File: config.mk
export PLATFORM = ihp-sg13g2
export DESIGN_NAME = scalu_pipe_flat
export DESIGN_NICKNAME = d
export VERILOG_FILES = /design/src/rtl/scalu_pkg.sv /design/src/rtl/scalu_if.sv /design/src/rtl/scalu_exec.sv /design/src/rtl/scalu_pipe.sv /design/src/flat_wrapper.sv
export SDC_FILE = /design/constraint.sdc
export NUM_CORES = 1
export LEC_CHECK = 0
export BUFFER_PORTS_ARGS = -buffer_cell sg13g2_buf_2
export CORE_MARGIN = 17
export CORE_UTILIZATION = 68
export CTS_BUF_LIST = sg13g2_buf_4 sg13g2_buf_8
export CTS_CLUSTER_SIZE = 5
export DETAILED_ROUTE_END_ITERATION = 16
export PLACE_DENSITY = 0.95
export SLEW_MARGIN = 20
export SYNTH_ARGS = -nofsm -noshare
export SYNTH_HDL_FRONTEND = slang
export SYNTH_HIERARCHICAL = 1
export SYNTH_SLANG_ARGS = --single-unit
File: constraint.sdc
create_clock -name clk -period 7.2 [get_ports clk]
set_clock_uncertainty 0.2 [all_clocks]
set_input_delay 1.08 -clock clk [delete_from_list [all_inputs] [get_ports clk]]
set_output_delay 1.08 -clock clk [all_outputs]
set_load 0.1 [all_outputs]
File: src/rtl/scalu_pkg.sv
// Shared definitions for the pipelined scalar ALU.
// Provides the func codes, op-field bit positions, exception causes and the
// per-stage status payload carried alongside results through the pipe.
package scalu_pkg;

  localparam int unsigned OP_W        = 5;
  localparam int unsigned ECAUSE_W    = 5;
  localparam int unsigned OP_ALT_BIT  = 3;
  localparam int unsigned OP_RSVD_BIT = 4;

  typedef enum logic [2:0] {
    FN_ADD  = 3'b000,
    FN_SLL  = 3'b001,
    FN_SLT  = 3'b010,
    FN_SLTU = 3'b011,
    FN_XOR  = 3'b100,
    FN_SRL  = 3'b101,
    FN_OR   = 3'b110,
    FN_AND  = 3'b111
  } scalu_func_e;

  localparam logic [ECAUSE_W-1:0] ECAUSE_NONE       = 5'd0;
  localparam logic [ECAUSE_W-1:0] ECAUSE_ILLEGAL_OP = 5'd2;

  // Status computed at stage 1 and carried with the result to the last stage.
  typedef struct packed {
    logic                error;
    logic [ECAUSE_W-1:0] ecause;
  } scalu_status_t;

endpackage

File: src/rtl/scalu_if.sv
// Issue / result / control bundle between exers, the scalar ALU, wb and the ROB.
// master: the environment side (exers issues, wb back-pressures, ROB flushes).
// slave:  the ALU side (scalu_pipe).
interface scalu_if
  import scalu_pkg::*;
#(
  parameter int unsigned XLEN    = 32,
  parameter int unsigned ROBID_W = 8,
  parameter int unsigned RD_W    = 6
);

  // exers -> scalu
  logic                exers_scalu_issue;
  logic [OP_W-1:0]     exers_scalu_op;
  logic [ROBID_W-1:0]  exers_robid;
  logic [RD_W-1:0]     exers_rd;
  logic [XLEN-1:0]     exers_op1;
  logic [XLEN-1:0]     exers_op2;
  // scalu -> exers
  logic                scalu_stall;
  // scalu -> wb
  logic                scalu_valid;
  logic                scalu_error;
  logic [ECAUSE_W-1:0] scalu_ecause;
  logic [ROBID_W-1:0]  scalu_robid;
  logic [RD_W-1:0]     scalu_rd;
  logic [XLEN-1:0]     scalu_result;
  // wb / rob -> scalu
  logic                wb_scalu_stall;
  logic                rob_flush;

  modport master (
    output exers_scalu_issue, exers_scalu_op, exers_robid, exers_rd, exers_op1, exers_op2,
    output wb_scalu_stall, rob_flush,
    input  scalu_stall, scalu_valid, scalu_error, scalu_ecause, scalu_robid, scalu_rd,
    input  scalu_result
  );

  modport slave (
    input  exers_scalu_issue, exers_scalu_op, exers_robid, exers_rd, exers_op1, exers_op2,
    input  wb_scalu_stall, rob_flush,
    output scalu_stall, scalu_valid, scalu_error, scalu_ecause, scalu_robid, scalu_rd,
    output scalu_result
  );

endinterface

File: src/rtl/scalu_exec.sv
// Combinational scalar ALU core.
// Ports:
//   op     in  {rsvd, alt, func[2:0]}
//   op1    in  operand 1
//   op2    in  operand 2 (low log2(XLEN) bits form the shift amount)
//   result out ALU result, forced to 0 on an illegal op
//   status out {error, ecause}
module scalu_exec
  import scalu_pkg::*;
#(
  parameter int unsigned XLEN = 32
) (
  input  logic [OP_W-1:0] op,
  input  logic [XLEN-1:0] op1,
  input  logic [XLEN-1:0] op2,
  output logic [XLEN-1:0] result,
  output scalu_status_t   status
);

  localparam int unsigned ShW = $clog2(XLEN);

  scalu_func_e     func;
  logic            alt;
  logic            illegal;
  logic [ShW-1:0]  shamt;
  logic            lt_s;
  logic            lt_u;
  logic [XLEN-1:0] raw;

  assign func  = scalu_func_e'(op[2:0]);
  assign alt   = op[OP_ALT_BIT];
  assign shamt = op2[ShW-1:0];
  assign lt_s  = $signed(op1) < $signed(op2);
  assign lt_u  = op1 < op2;

  // alt is only meaningful for ADD/SUB and SRL/SRA.
  assign illegal = op[OP_RSVD_BIT] | (alt & (func != FN_ADD) & (func != FN_SRL));

  always_comb begin
    raw = '0;
    unique case (func)
      FN_ADD:  raw = alt ? (op1 - op2) : (op1 + op2);
      FN_SLL:  raw = op1 << shamt;
      FN_SLT:  raw = {{(XLEN-1){1'b0}}, lt_s};
      FN_SLTU: raw = {{(XLEN-1){1'b0}}, lt_u};
      FN_XOR:  raw = op1 ^ op2;
      FN_SRL:  raw = alt ? $unsigned($signed(op1) >>> shamt) : (op1 >> shamt);
      FN_OR:   raw = op1 | op2;
      FN_AND:  raw = op1 & op2;
      default: raw = '0;
    endcase
  end

  assign result        = illegal ? '0 : raw;
  assign status.error  = illegal;
  assign status.ecause = illegal ? ECAUSE_ILLEGAL_OP : ECAUSE_NONE;

endmodule

File: src/rtl/scalu_pipe.sv
// Pipelined scalar ALU between exers and wb.
// Stage 1 registers the issued op and operands; the result is computed from
// stage 1 and then travels through stages 2..STAGES with robid/rd. Each stage
// has its own valid bit and holds under wb back-pressure; an empty stage lets
// its predecessor move up, so bubbles are squeezed out.
// Ports:
//   clk  clock
//   rst  synchronous active-high reset
//   bus  scalu_if.slave: issue from exers, result to wb, stall, rob_flush
module scalu_pipe
  import scalu_pkg::*;
#(
  parameter int unsigned XLEN    = 32,
  parameter int unsigned STAGES  = 1,
  parameter int unsigned ROBID_W = 8,
  parameter int unsigned RD_W    = 6
) (
  input logic    clk,
  input logic    rst,
  scalu_if.slave bus
);

  localparam int unsigned Last = STAGES - 1;

  // Index k here is stage k+1.
  logic [STAGES-1:0]  v_q;
  logic [STAGES-1:0]  v_d;
  logic [STAGES-1:0]  adv;
  logic               stall;
  logic               accept;

  logic [OP_W-1:0]    op_q;
  logic [XLEN-1:0]    op1_q;
  logic [XLEN-1:0]    op2_q;
  logic [ROBID_W-1:0] robid_q [STAGES];
  logic [RD_W-1:0]    rd_q    [STAGES];

  logic [XLEN-1:0]    ex_result;
  scalu_status_t      ex_status;
  logic [XLEN-1:0]    out_result;
  scalu_status_t      out_status;

  // A stage may take new data if it is empty, its successor is empty, or its
  // successor is itself moving on this cycle.
  always_comb begin
    adv       = '0;
    adv[Last] = ~v_q[Last] | ~bus.wb_scalu_stall;
    for (int k = int'(STAGES) - 2; k >= 0; k--) begin
      adv[k] = ~v_q[k] | ~v_q[k+1] | adv[k+1];
    end
  end

  assign stall           = v_q[0] & ~adv[0];
  assign bus.scalu_stall = stall;
  assign accept          = bus.exers_scalu_issue & ~stall & ~bus.rob_flush;

  always_comb begin
    v_d = v_q;
    if (adv[0]) begin
      v_d[0] = accept;
    end
    for (int k = 1; k < int'(STAGES); k++) begin
      if (adv[k]) begin
        v_d[k] = v_q[k-1];
      end
    end
    if (bus.rob_flush) begin
      v_d = '0;
    end
  end

  always_ff @(posedge clk) begin
    if (rst) begin
      v_q <= '0;
    end else begin
      v_q <= v_d;
    end
  end

  // Payload is only qualified by the valid bits, so it needs no reset.
  always_ff @(posedge clk) begin
    if (accept) begin
      op_q       <= bus.exers_scalu_op;
      op1_q      <= bus.exers_op1;
      op2_q      <= bus.exers_op2;
      robid_q[0] <= bus.exers_robid;
      rd_q[0]    <= bus.exers_rd;
    end
    for (int k = 1; k < int'(STAGES); k++) begin
      if (adv[k] && v_q[k-1]) begin
        robid_q[k] <= robid_q[k-1];
        rd_q[k]    <= rd_q[k-1];
      end
    end
  end

  scalu_exec #(
    .XLEN (XLEN)
  ) u_exec (
    .op     (op_q),
    .op1    (op1_q),
    .op2    (op2_q),
    .result (ex_result),
    .status (ex_status)
  );

  if (STAGES > 1) begin : g_res_pipe
    logic [XLEN-1:0] res_q [1:STAGES-1];
    scalu_status_t   st_q  [1:STAGES-1];

    always_ff @(posedge clk) begin
      if (adv[1] && v_q[0]) begin
        res_q[1] <= ex_result;
        st_q[1]  <= ex_status;
      end
      for (int k = 2; k < int'(STAGES); k++) begin
        if (adv[k] && v_q[k-1]) begin
          res_q[k] <= res_q[k-1];
          st_q[k]  <= st_q[k-1];
        end
      end
    end

    assign out_result = res_q[Last];
    assign out_status = st_q[Last];
  end else begin : g_res_comb
    assign out_result = ex_result;
    assign out_status = ex_status;
  end

  // Outputs are zeroed whenever no result is presented.
  assign bus.scalu_valid  = v_q[Last];
  assign bus.scalu_result = v_q[Last] ? out_result        : '0;
  assign bus.scalu_error  = v_q[Last] ? out_status.error  : 1'b0;
  assign bus.scalu_ecause = v_q[Last] ? out_status.ecause : ECAUSE_NONE;
  assign bus.scalu_robid  = v_q[Last] ? robid_q[Last]     : '0;
  assign bus.scalu_rd     = v_q[Last] ? rd_q[Last]        : '0;

endmodule
File: src/flat_wrapper.sv
// flat-port wrapper written by rule: the top's interface ports become plain ports
module scalu_pipe_flat import scalu_pkg::*;
#(
  parameter int unsigned XLEN    = 32,
  parameter int unsigned STAGES  = 1,
  parameter int unsigned ROBID_W = 8,
  parameter int unsigned RD_W    = 6
)
  (clk, rst, bus_exers_scalu_issue, bus_exers_scalu_op, bus_exers_robid, bus_exers_rd, bus_exers_op1, bus_exers_op2, bus_wb_scalu_stall, bus_rob_flush, bus_scalu_stall, bus_scalu_valid, bus_scalu_error, bus_scalu_ecause, bus_scalu_robid, bus_scalu_rd, bus_scalu_result);
  scalu_if #(.XLEN(XLEN), .ROBID_W(ROBID_W), .RD_W(RD_W)) bus_i ();
  input logic clk;
  input logic rst;
  input wire logic [$bits(bus_i.exers_scalu_issue)-1:0] bus_exers_scalu_issue;
  input wire logic [$bits(bus_i.exers_scalu_op)-1:0] bus_exers_scalu_op;
  input wire logic [$bits(bus_i.exers_robid)-1:0] bus_exers_robid;
  input wire logic [$bits(bus_i.exers_rd)-1:0] bus_exers_rd;
  input wire logic [$bits(bus_i.exers_op1)-1:0] bus_exers_op1;
  input wire logic [$bits(bus_i.exers_op2)-1:0] bus_exers_op2;
  input wire logic [$bits(bus_i.wb_scalu_stall)-1:0] bus_wb_scalu_stall;
  input wire logic [$bits(bus_i.rob_flush)-1:0] bus_rob_flush;
  output wire logic [$bits(bus_i.scalu_stall)-1:0] bus_scalu_stall;
  output wire logic [$bits(bus_i.scalu_valid)-1:0] bus_scalu_valid;
  output wire logic [$bits(bus_i.scalu_error)-1:0] bus_scalu_error;
  output wire logic [$bits(bus_i.scalu_ecause)-1:0] bus_scalu_ecause;
  output wire logic [$bits(bus_i.scalu_robid)-1:0] bus_scalu_robid;
  output wire logic [$bits(bus_i.scalu_rd)-1:0] bus_scalu_rd;
  output wire logic [$bits(bus_i.scalu_result)-1:0] bus_scalu_result;
  assign bus_i.exers_scalu_issue = bus_exers_scalu_issue;
  assign bus_i.exers_scalu_op = bus_exers_scalu_op;
  assign bus_i.exers_robid = bus_exers_robid;
  assign bus_i.exers_rd = bus_exers_rd;
  assign bus_i.exers_op1 = bus_exers_op1;
  assign bus_i.exers_op2 = bus_exers_op2;
  assign bus_i.wb_scalu_stall = bus_wb_scalu_stall;
  assign bus_i.rob_flush = bus_rob_flush;
  assign bus_scalu_stall = bus_i.scalu_stall;
  assign bus_scalu_valid = bus_i.scalu_valid;
  assign bus_scalu_error = bus_i.scalu_error;
  assign bus_scalu_ecause = bus_i.scalu_ecause;
  assign bus_scalu_robid = bus_i.scalu_robid;
  assign bus_scalu_rd = bus_i.scalu_rd;
  assign bus_scalu_result = bus_i.scalu_result;
  scalu_pipe #(.XLEN(XLEN), .STAGES(STAGES), .ROBID_W(ROBID_W), .RD_W(RD_W)) u_core (.clk(clk), .rst(rst), .bus(bus_i));
endmodule
==> flow_metrics.env, run 1 <==
export IMPL_pwr_share_comb_pct=55.9
export IMPL_synthesis_area_um2=20400
export IMPL_ys_ff_latch=84
export IMPL_whs_path_depth=1
export IMPL_ys_warnings_count=5
export IMPL_min_period_ns=4.61
export IMPL_switching_share_pct=42.0
export IMPL_design_area_um2=22400
export IMPL_rrSetupSlack_ns=5.14
export IMPL_num_rows=45
export IMPL_end_kind="output pin"
export IMPL_reg2reg_to="u_core/robid_q[0][5]"
export IMPL_critPathMaxFanout=8
export IMPL_slowest_delay_ns=0.34
export IMPL_pwr_share_seq_pct=31.3
export IMPL_critPathBufInv=2
export IMPL_worstHoldEndpoint="u_core/op1_q[0]"
export IMPL_worst_setup_path_start_kind="flip-flop"
export IMPL_slew_viol_final=0
export IMPL_netSwitchingPower_mw=1.03
export IMPL_drv_cap=0
export IMPL_dp_cells=1887
export IMPL_grt_setup_unrepaired="no"
export IMPL_reg2reg_depth=7
export IMPL_slew_headroom_pct=76.1
export IMPL_tightest_slew_ns=0.598
export IMPL_clock_sinks=84
export IMPL_crit_chain="buf_1, or2_1, nand4_1, nand4_1, nand4_1, a221oi_1, o21ai_1, or2_1, a221oi_1, o21ai_1, a221oi_1, mux2_1, nand3_1, and2_1, buf_2"
export IMPL_drt_wl_total_mm=54.7
export IMPL_p_int_mw=1.42
export IMPL_ys_seq_area_share_pct=20.2
export IMPL_place_ws_ns=2.96
export IMPL_grt_max_degree=17
export IMPL_holdBufCountCts=0
export IMPL_final_util_pct=76.5
export IMPL_cp_required_ns=5.92
export IMPL_cts_setup_buffers=0
export IMPL_gp_congestion=0.601
export IMPL_grt_pass1_wl_mm=84.2
export IMPL_tap_cells=0
export IMPL_post_drt_wl_per_cell_um=28.5
export IMPL_min_path_type="reg2reg"
export IMPL_whs_ns=0.117
export IMPL_crit_path_top_delay_cell="nand4_1"
export IMPL_grt_pass1_vias=12500
export IMPL_cts_tree="done"
export IMPL_clockBufferDepth=2
export IMPL_grt_overflow=0
export IMPL_clk_pin_slew_ns=0.03
export IMPL_core_um2=29300
export IMPL_fin_cells=1916
export IMPL_die_h_um=207
export IMPL_numCtsBuffers=17
export IMPL_finalSetupViolCount=0
export IMPL_viasPerCell=7.06
export IMPL_dr_pass1_iters=5
export IMPL_drv_fanout=1
export IMPL_setup_ws_ns=2.59
export IMPL_cts_repair_resized=0
export IMPL_finalHoldViolCount=0
export IMPL_boundaryPins=142
export IMPL_drc=0
export IMPL_power_density_nw_per_um2=109
export IMPL_grt_util_all_layers_pct=16.8
export IMPL_dieArea_um2=42900
export IMPL_clkPwrFrac_pct=12.8
export IMPL_violations="max-fanout violations"
export IMPL_finalNetCount=1994
export IMPL_fin_setup_tns_ns=0
export IMPL_synthFlopType="dfrbpq_1"
export IMPL_peakVddDrop_uv=2170
export IMPL_placedInstanceArea_um2=22000
export IMPL_path_class="reg2out"
export IMPL_drt_iter0_drc=1794
export IMPL_power_leakage_nw=580
export IMPL_arrival_ns=3.33
export IMPL_seq_area_um2=4120
export IMPL_antenna_left=0
export IMPL_min_from="u_core/op1_q[0]"
export IMPL_die_x_um=207
export IMPL_synth_avg_cell_area_um2=12.4
export IMPL_r2r_start="u_core/bus.scalu_valid"
export IMPL_postSynthCellCount=1646
export IMPL_diodes=0
export IMPL_h_tree_depth=4
export IMPL_design_power_total_mw=2.45
export IMPL_syn2layout_area_growth_pct=10.1
export IMPL_period_share_pct=64.1
export IMPL_ctsRootBufferMaster="buf_8"
export IMPL_insertion_delay_ns=0.24
export IMPL_status="complete, but fails checks"
export IMPL_portBuffers=137
export IMPL_start_util_pct=69.5
export IMPL_path_delay_family="simple AND/OR/NAND/NOR gates"
export IMPL_drive_above_1_share_pct=8.19
export IMPL_multi_input_area_um2=14400
export IMPL_synth_cell_types=36
export IMPL_max_freq_ghz=0.217
export IMPL_fill_cells=1279
export IMPL_dp_hpwl_mm=45.0
export IMPL_antenna_found_initial=0
export IMPL_vias=13500
-- logic make-up (layout without fill, tap and decap cells) --
family	after synthesis	in the layout	share of synthesized area, %
other	2	88	0.0713
xor gates and xnor gates	56	56	3.99
DFF	84	84	20.2
AOI/OAI and AO/OA	437	437	21.3
and+or+nand+nor	643	643	26.6
muxes	207	207	18.6
buffers and inverters	217	401	9.22
-- synth_stat cells, types with 26 or more instances --
cell type    n  area share, %
o21ai_1    187            8.3
nor3_1      51            2.3
mux2_1     205             18
xnor2_1     41            2.9
a21o_1      27            1.7
nor2_1     201            7.2
a221oi_1    32            2.3
and2_1      81            3.6
dfrbpq_1    84             20
nand3_1     37            1.6
nor2b_1     58            2.6
nand2b_1    26            1.2
buf_1      139            5.0
nand2_1    123            4.4
a21oi_1    138            6.1
a22oi_1     52            2.8
inv_1       56            1.5
-- worst register-to-register path, stage by stage, from the launching register on --
cell and delay [ns]:
dfrbpq_1 0.26, and2_1 0.15, nand2b_2 0.17, buf_1 0.25
buf_1 0.26, buf_1 0.26, buf_1 0.21, mux2_1 0.19
-- metal layers --
layer   routed length (um)  track usage, %  vias to the layer above
Metal2               23100            40.8                     6005
Metal4                7680            2.03                       71
Metal1                   -               -                     6214
Metal5                 550          0.0989                        -
Metal3               23400            26.1                     1228
-- registers in the layout (all words and copies together) (netlist names) --
register / flops
u_core/rd_q: 6
u_core/op1_q: 32
u_core/bus.scalu_valid: 1
u_core/op_q: 5
u_core/robid_q: 8
u_core/op2_q: 32
-- cell type report --
type | count | area share, %
Clock inverter | 12 | 0.291
Timing Repair Buffer | 316 | 11.3
Multi-Input combinational cell | 1343 | 64.0
Inverter | 56 | 1.36
Sequential cell | 84 | 18.4
Clock buffer | 17 | 1.79
Tie cell | 88 | 2.85
-- how the worst max path moves through the flow --
stage	startpoint	to	slack (ns)	cells after the start
finish	u_core/op2_q[7]	bus_scalu_result[27]	2.59	15
global route	u_core/op1_q[5]	bus_scalu_result[23]	2.35	15
CTS	u_core/op1_q[5]	bus_scalu_result[23]	2.68	15
detailed placement	u_core/op1_q[5]	bus_scalu_result[23]	2.96	15
global placement	u_core/op1_q[7]	bus_scalu_result[30]	3.11	15
floorplan	u_core/op1_q[6]	bus_scalu_result[30]	3.46	15
-- layout by cell type (no fill, tap or decap), types with 2 or more instances in the layout --
cell type	netlist	final
and2_1	81	81
and3_1	10	10
inv_1	56	68
buf_8	4	17
or4_1	5	5
a22oi_1	52	52
a221oi_1	32	32
mux2_1	205	205
nand3b_1	3	3
o21ai_1	187	187
nand3_1	37	37
nand2_1	123	123
xor2_1	15	15
nor3_1	51	51
tielo	1	4
buf_1	139	179
a21o_1	27	27
nor2_1	201	201
or3_1	8	8
nand4_1	11	11
buf_2	7	137
dfrbpq_1	84	84
a21oi_1	138	138
tiehi	1	84
xnor2_1	41	41
nor2b_1	58	58
or2_1	17	17
mux4_1	2	2
nand2b_1	26	26
nor4_1	9	9
-- power groups by stage --
stage          clock (mW)  combinational [mW]  sequential [mW]
6_report            0.314                1.37            0.767
5_1_grt             0.334                1.46            0.775
4_1_cts             0.317                1.32            0.767
3_5_place_dp            0                1.30            0.772
3_3_place_gp            0                1.26            0.767
2_1_floorplan           0                1.03            0.741
(Power assumes the default switching activity.)
==> run 2, diff against run 1 <==
--- a/config.mk
+++ b/config.mk
@@ -7,11 +7,11 @@
 export LEC_CHECK = 0
 export BUFFER_PORTS_ARGS = -buffer_cell sg13g2_buf_2
 export CORE_MARGIN = 17
-export CORE_UTILIZATION = 68
+export CORE_UTILIZATION = 63
 export CTS_BUF_LIST = sg13g2_buf_4 sg13g2_buf_8
 export CTS_CLUSTER_SIZE = 5
 export DETAILED_ROUTE_END_ITERATION = 16
-export PLACE_DENSITY = 0.95
+export PLACE_DENSITY = 0.94
 export SLEW_MARGIN = 20
 export SYNTH_ARGS = -nofsm -noshare
 export SYNTH_HDL_FRONTEND = slang
==> constraint.sdc (replaced) <==
create_clock -name clk -period 4.7 [get_ports clk]
set_clock_uncertainty 0.2 [all_clocks]
set_input_delay 0.705 -clock clk [delete_from_list [all_inputs] [get_ports clk]]
set_output_delay 0.705 -clock clk [all_outputs]
set_load 0.1 [all_outputs]
==> flow_metrics.env, run 2 (synthesis gave the netlist of run 1 again) <==
export IMPL_status="complete, but fails checks"
export IMPL_violations="max-fanout violations"
export IMPL_slew_viol_final=0
export IMPL_antenna_left=0
export IMPL_period_share_pct=87.6
export IMPL_grt_pass1_vias=12500
export IMPL_fin_setup_tns_ns=0
export IMPL_end_kind="output pin"
export IMPL_drive_above_1_share_pct=8.19
export IMPL_num_rows=47
export IMPL_power_density_nw_per_um2=168
export IMPL_tap_cells=0
export IMPL_final_cell_mix="mux2_1, nor2_1, o21ai_1"
export IMPL_ctsRootBufferMaster="buf_8"
export IMPL_tightest_slew_ns=0.564
export IMPL_fill_cells=1524
export IMPL_whs_path_depth=1
export IMPL_die_h_um=214
export IMPL_seq_area_um2=4120
export IMPL_grt_setup_unrepaired="no"
export IMPL_finalHoldViolCount=0
export IMPL_gp_congestion=0.583
export IMPL_power_leakage_nw=726
export IMPL_insertion_delay_ns=0.24
export IMPL_clockBufferDepth=2
export IMPL_numCtsBuffers=17
export IMPL_drt_iter0_drc=1592
export IMPL_clk_pin_slew_ns=0.03
export IMPL_post_drt_wl_per_cell_um=28.4
export IMPL_viasPerCell=7.05
export IMPL_cts_setup_buffers=0
export IMPL_arrival_ns=3.21
export IMPL_start_util_pct=64.0
export IMPL_whs_ns=0.119
export IMPL_reg2reg_depth=7
export IMPL_peakVddDrop_uv=4320
export IMPL_multi_input_area_um2=14400
export IMPL_portBuffers=137
export IMPL_holdBufCountCts=0
export IMPL_grt_overflow=0
export IMPL_max_freq_ghz=0.243
export IMPL_h_tree_depth=4
export IMPL_drt_wl_total_mm=54.3
export IMPL_dr_pass1_iters=5
export IMPL_slew_headroom_pct=77.5
export IMPL_drc=0
export IMPL_grt_max_degree=17
export IMPL_critPathMaxFanout=7
export IMPL_dieArea_um2=45700
export IMPL_top_regs="u_core/op1_q x32, u_core/op2_q x32, u_core/robid_q x8"
export IMPL_diodes=0
export IMPL_core_um2=31800
export IMPL_cp_required_ns=3.80
export IMPL_dp_hpwl_mm=44.6
export IMPL_path_class="reg2out"
export IMPL_grt_util_all_layers_pct=15.6
export IMPL_final_common_cell="mux2_1"
export IMPL_drv_cap=0
export IMPL_min_path_type="reg2reg"
export IMPL_boundaryPins=142
export IMPL_worst_setup_path_start_kind="flip-flop"
export IMPL_finalSetupViolCount=0
export IMPL_die_x_um=214
export IMPL_cts_repair_resized=0
export IMPL_finalNetCount=1994
export IMPL_clock_sinks=84
export IMPL_grt_pass1_wl_mm=83.7
export IMPL_syn2layout_area_growth_pct=10.1
export IMPL_antenna_found_initial=0
export IMPL_vias=13500
export IMPL_drv_fanout=1
export IMPL_min_period_ns=4.11
export IMPL_cts_tree="done"
==> run 2: cell counts in the layout (fill, tap and decap cells not counted) <==
No cell type changed its count.
==> run 2: critical path, cell delays in order (launching register included) <==
cell and delay, ns:
dfrbpq_1 0.20, buf_1 0.16, xnor2_1 0.18, or4_1 0.27
nor4_2 0.21, a21oi_2 0.12, a221oi_1 0.34, o21ai_1 0.17
or2_1 0.20, a221oi_1 0.22, o21ai_1 0.09, a221oi_1 0.24
mux2_1 0.22, nand4_1 0.06, and2_1 0.10, buf_2 0.22
==> run 2: worst paths after layout <==
path,from,to,slack (ns)
worst max-delay path,u_core/op2_q[6],bus_scalu_result[30],0.59
worst max register to register,u_core/bus.scalu_valid,u_core/op1_q[8],2.64
worst min-delay path,u_core/op1_q[5],u_core/op1_q[5],0.12
worst min register to register,u_core/op1_q[5],u_core/op1_q[5],0.12
==> run 2: metrics by stage <==
step                      utilization (%)  instances  total power [mW]  worst slack (ns)  instance area, um2
after floorplan                         -       1732              2.71              1.34               21000
after global placement               69.0       1887              3.11              1.06               22000
after detailed placement             69.0       1887              3.18             0.948               22000
after CTS                            70.5       1916              3.68             0.668               22400
after global routing                 70.5       1916              3.94             0.384               22400
final                                70.5       1916              3.76             0.585               22400
==> run 2: cell type report <==
cell class	count	share of cell area [%]
inverters	56	1.36
repair buffers	316	11.3
clock buffers	17	1.79
clock inverters	12	0.291
multi-input cells	1343	64.0
tie cells	88	2.85
flip-flops and latches	84	18.4
==> run 2: power breakdown <==
| group | switching (mW) | internal, mW |
|---|---|---|
| sequential | 0.0875 | 1.09 |
| clock | 0.213 | 0.271 |
| combinational | 1.28 | 0.817 |
==> run 2: layer usage <==
metal	share of wire (%)	vias to the layer above	GRT usage, %	wire [um]
Metal1	-	6216	-	-
Metal2	44	6037	38.0	23800
Metal3	44	1190	24.5	23700
Metal4	12	66	1.42	6490
Metal5	0.66	-	0	357
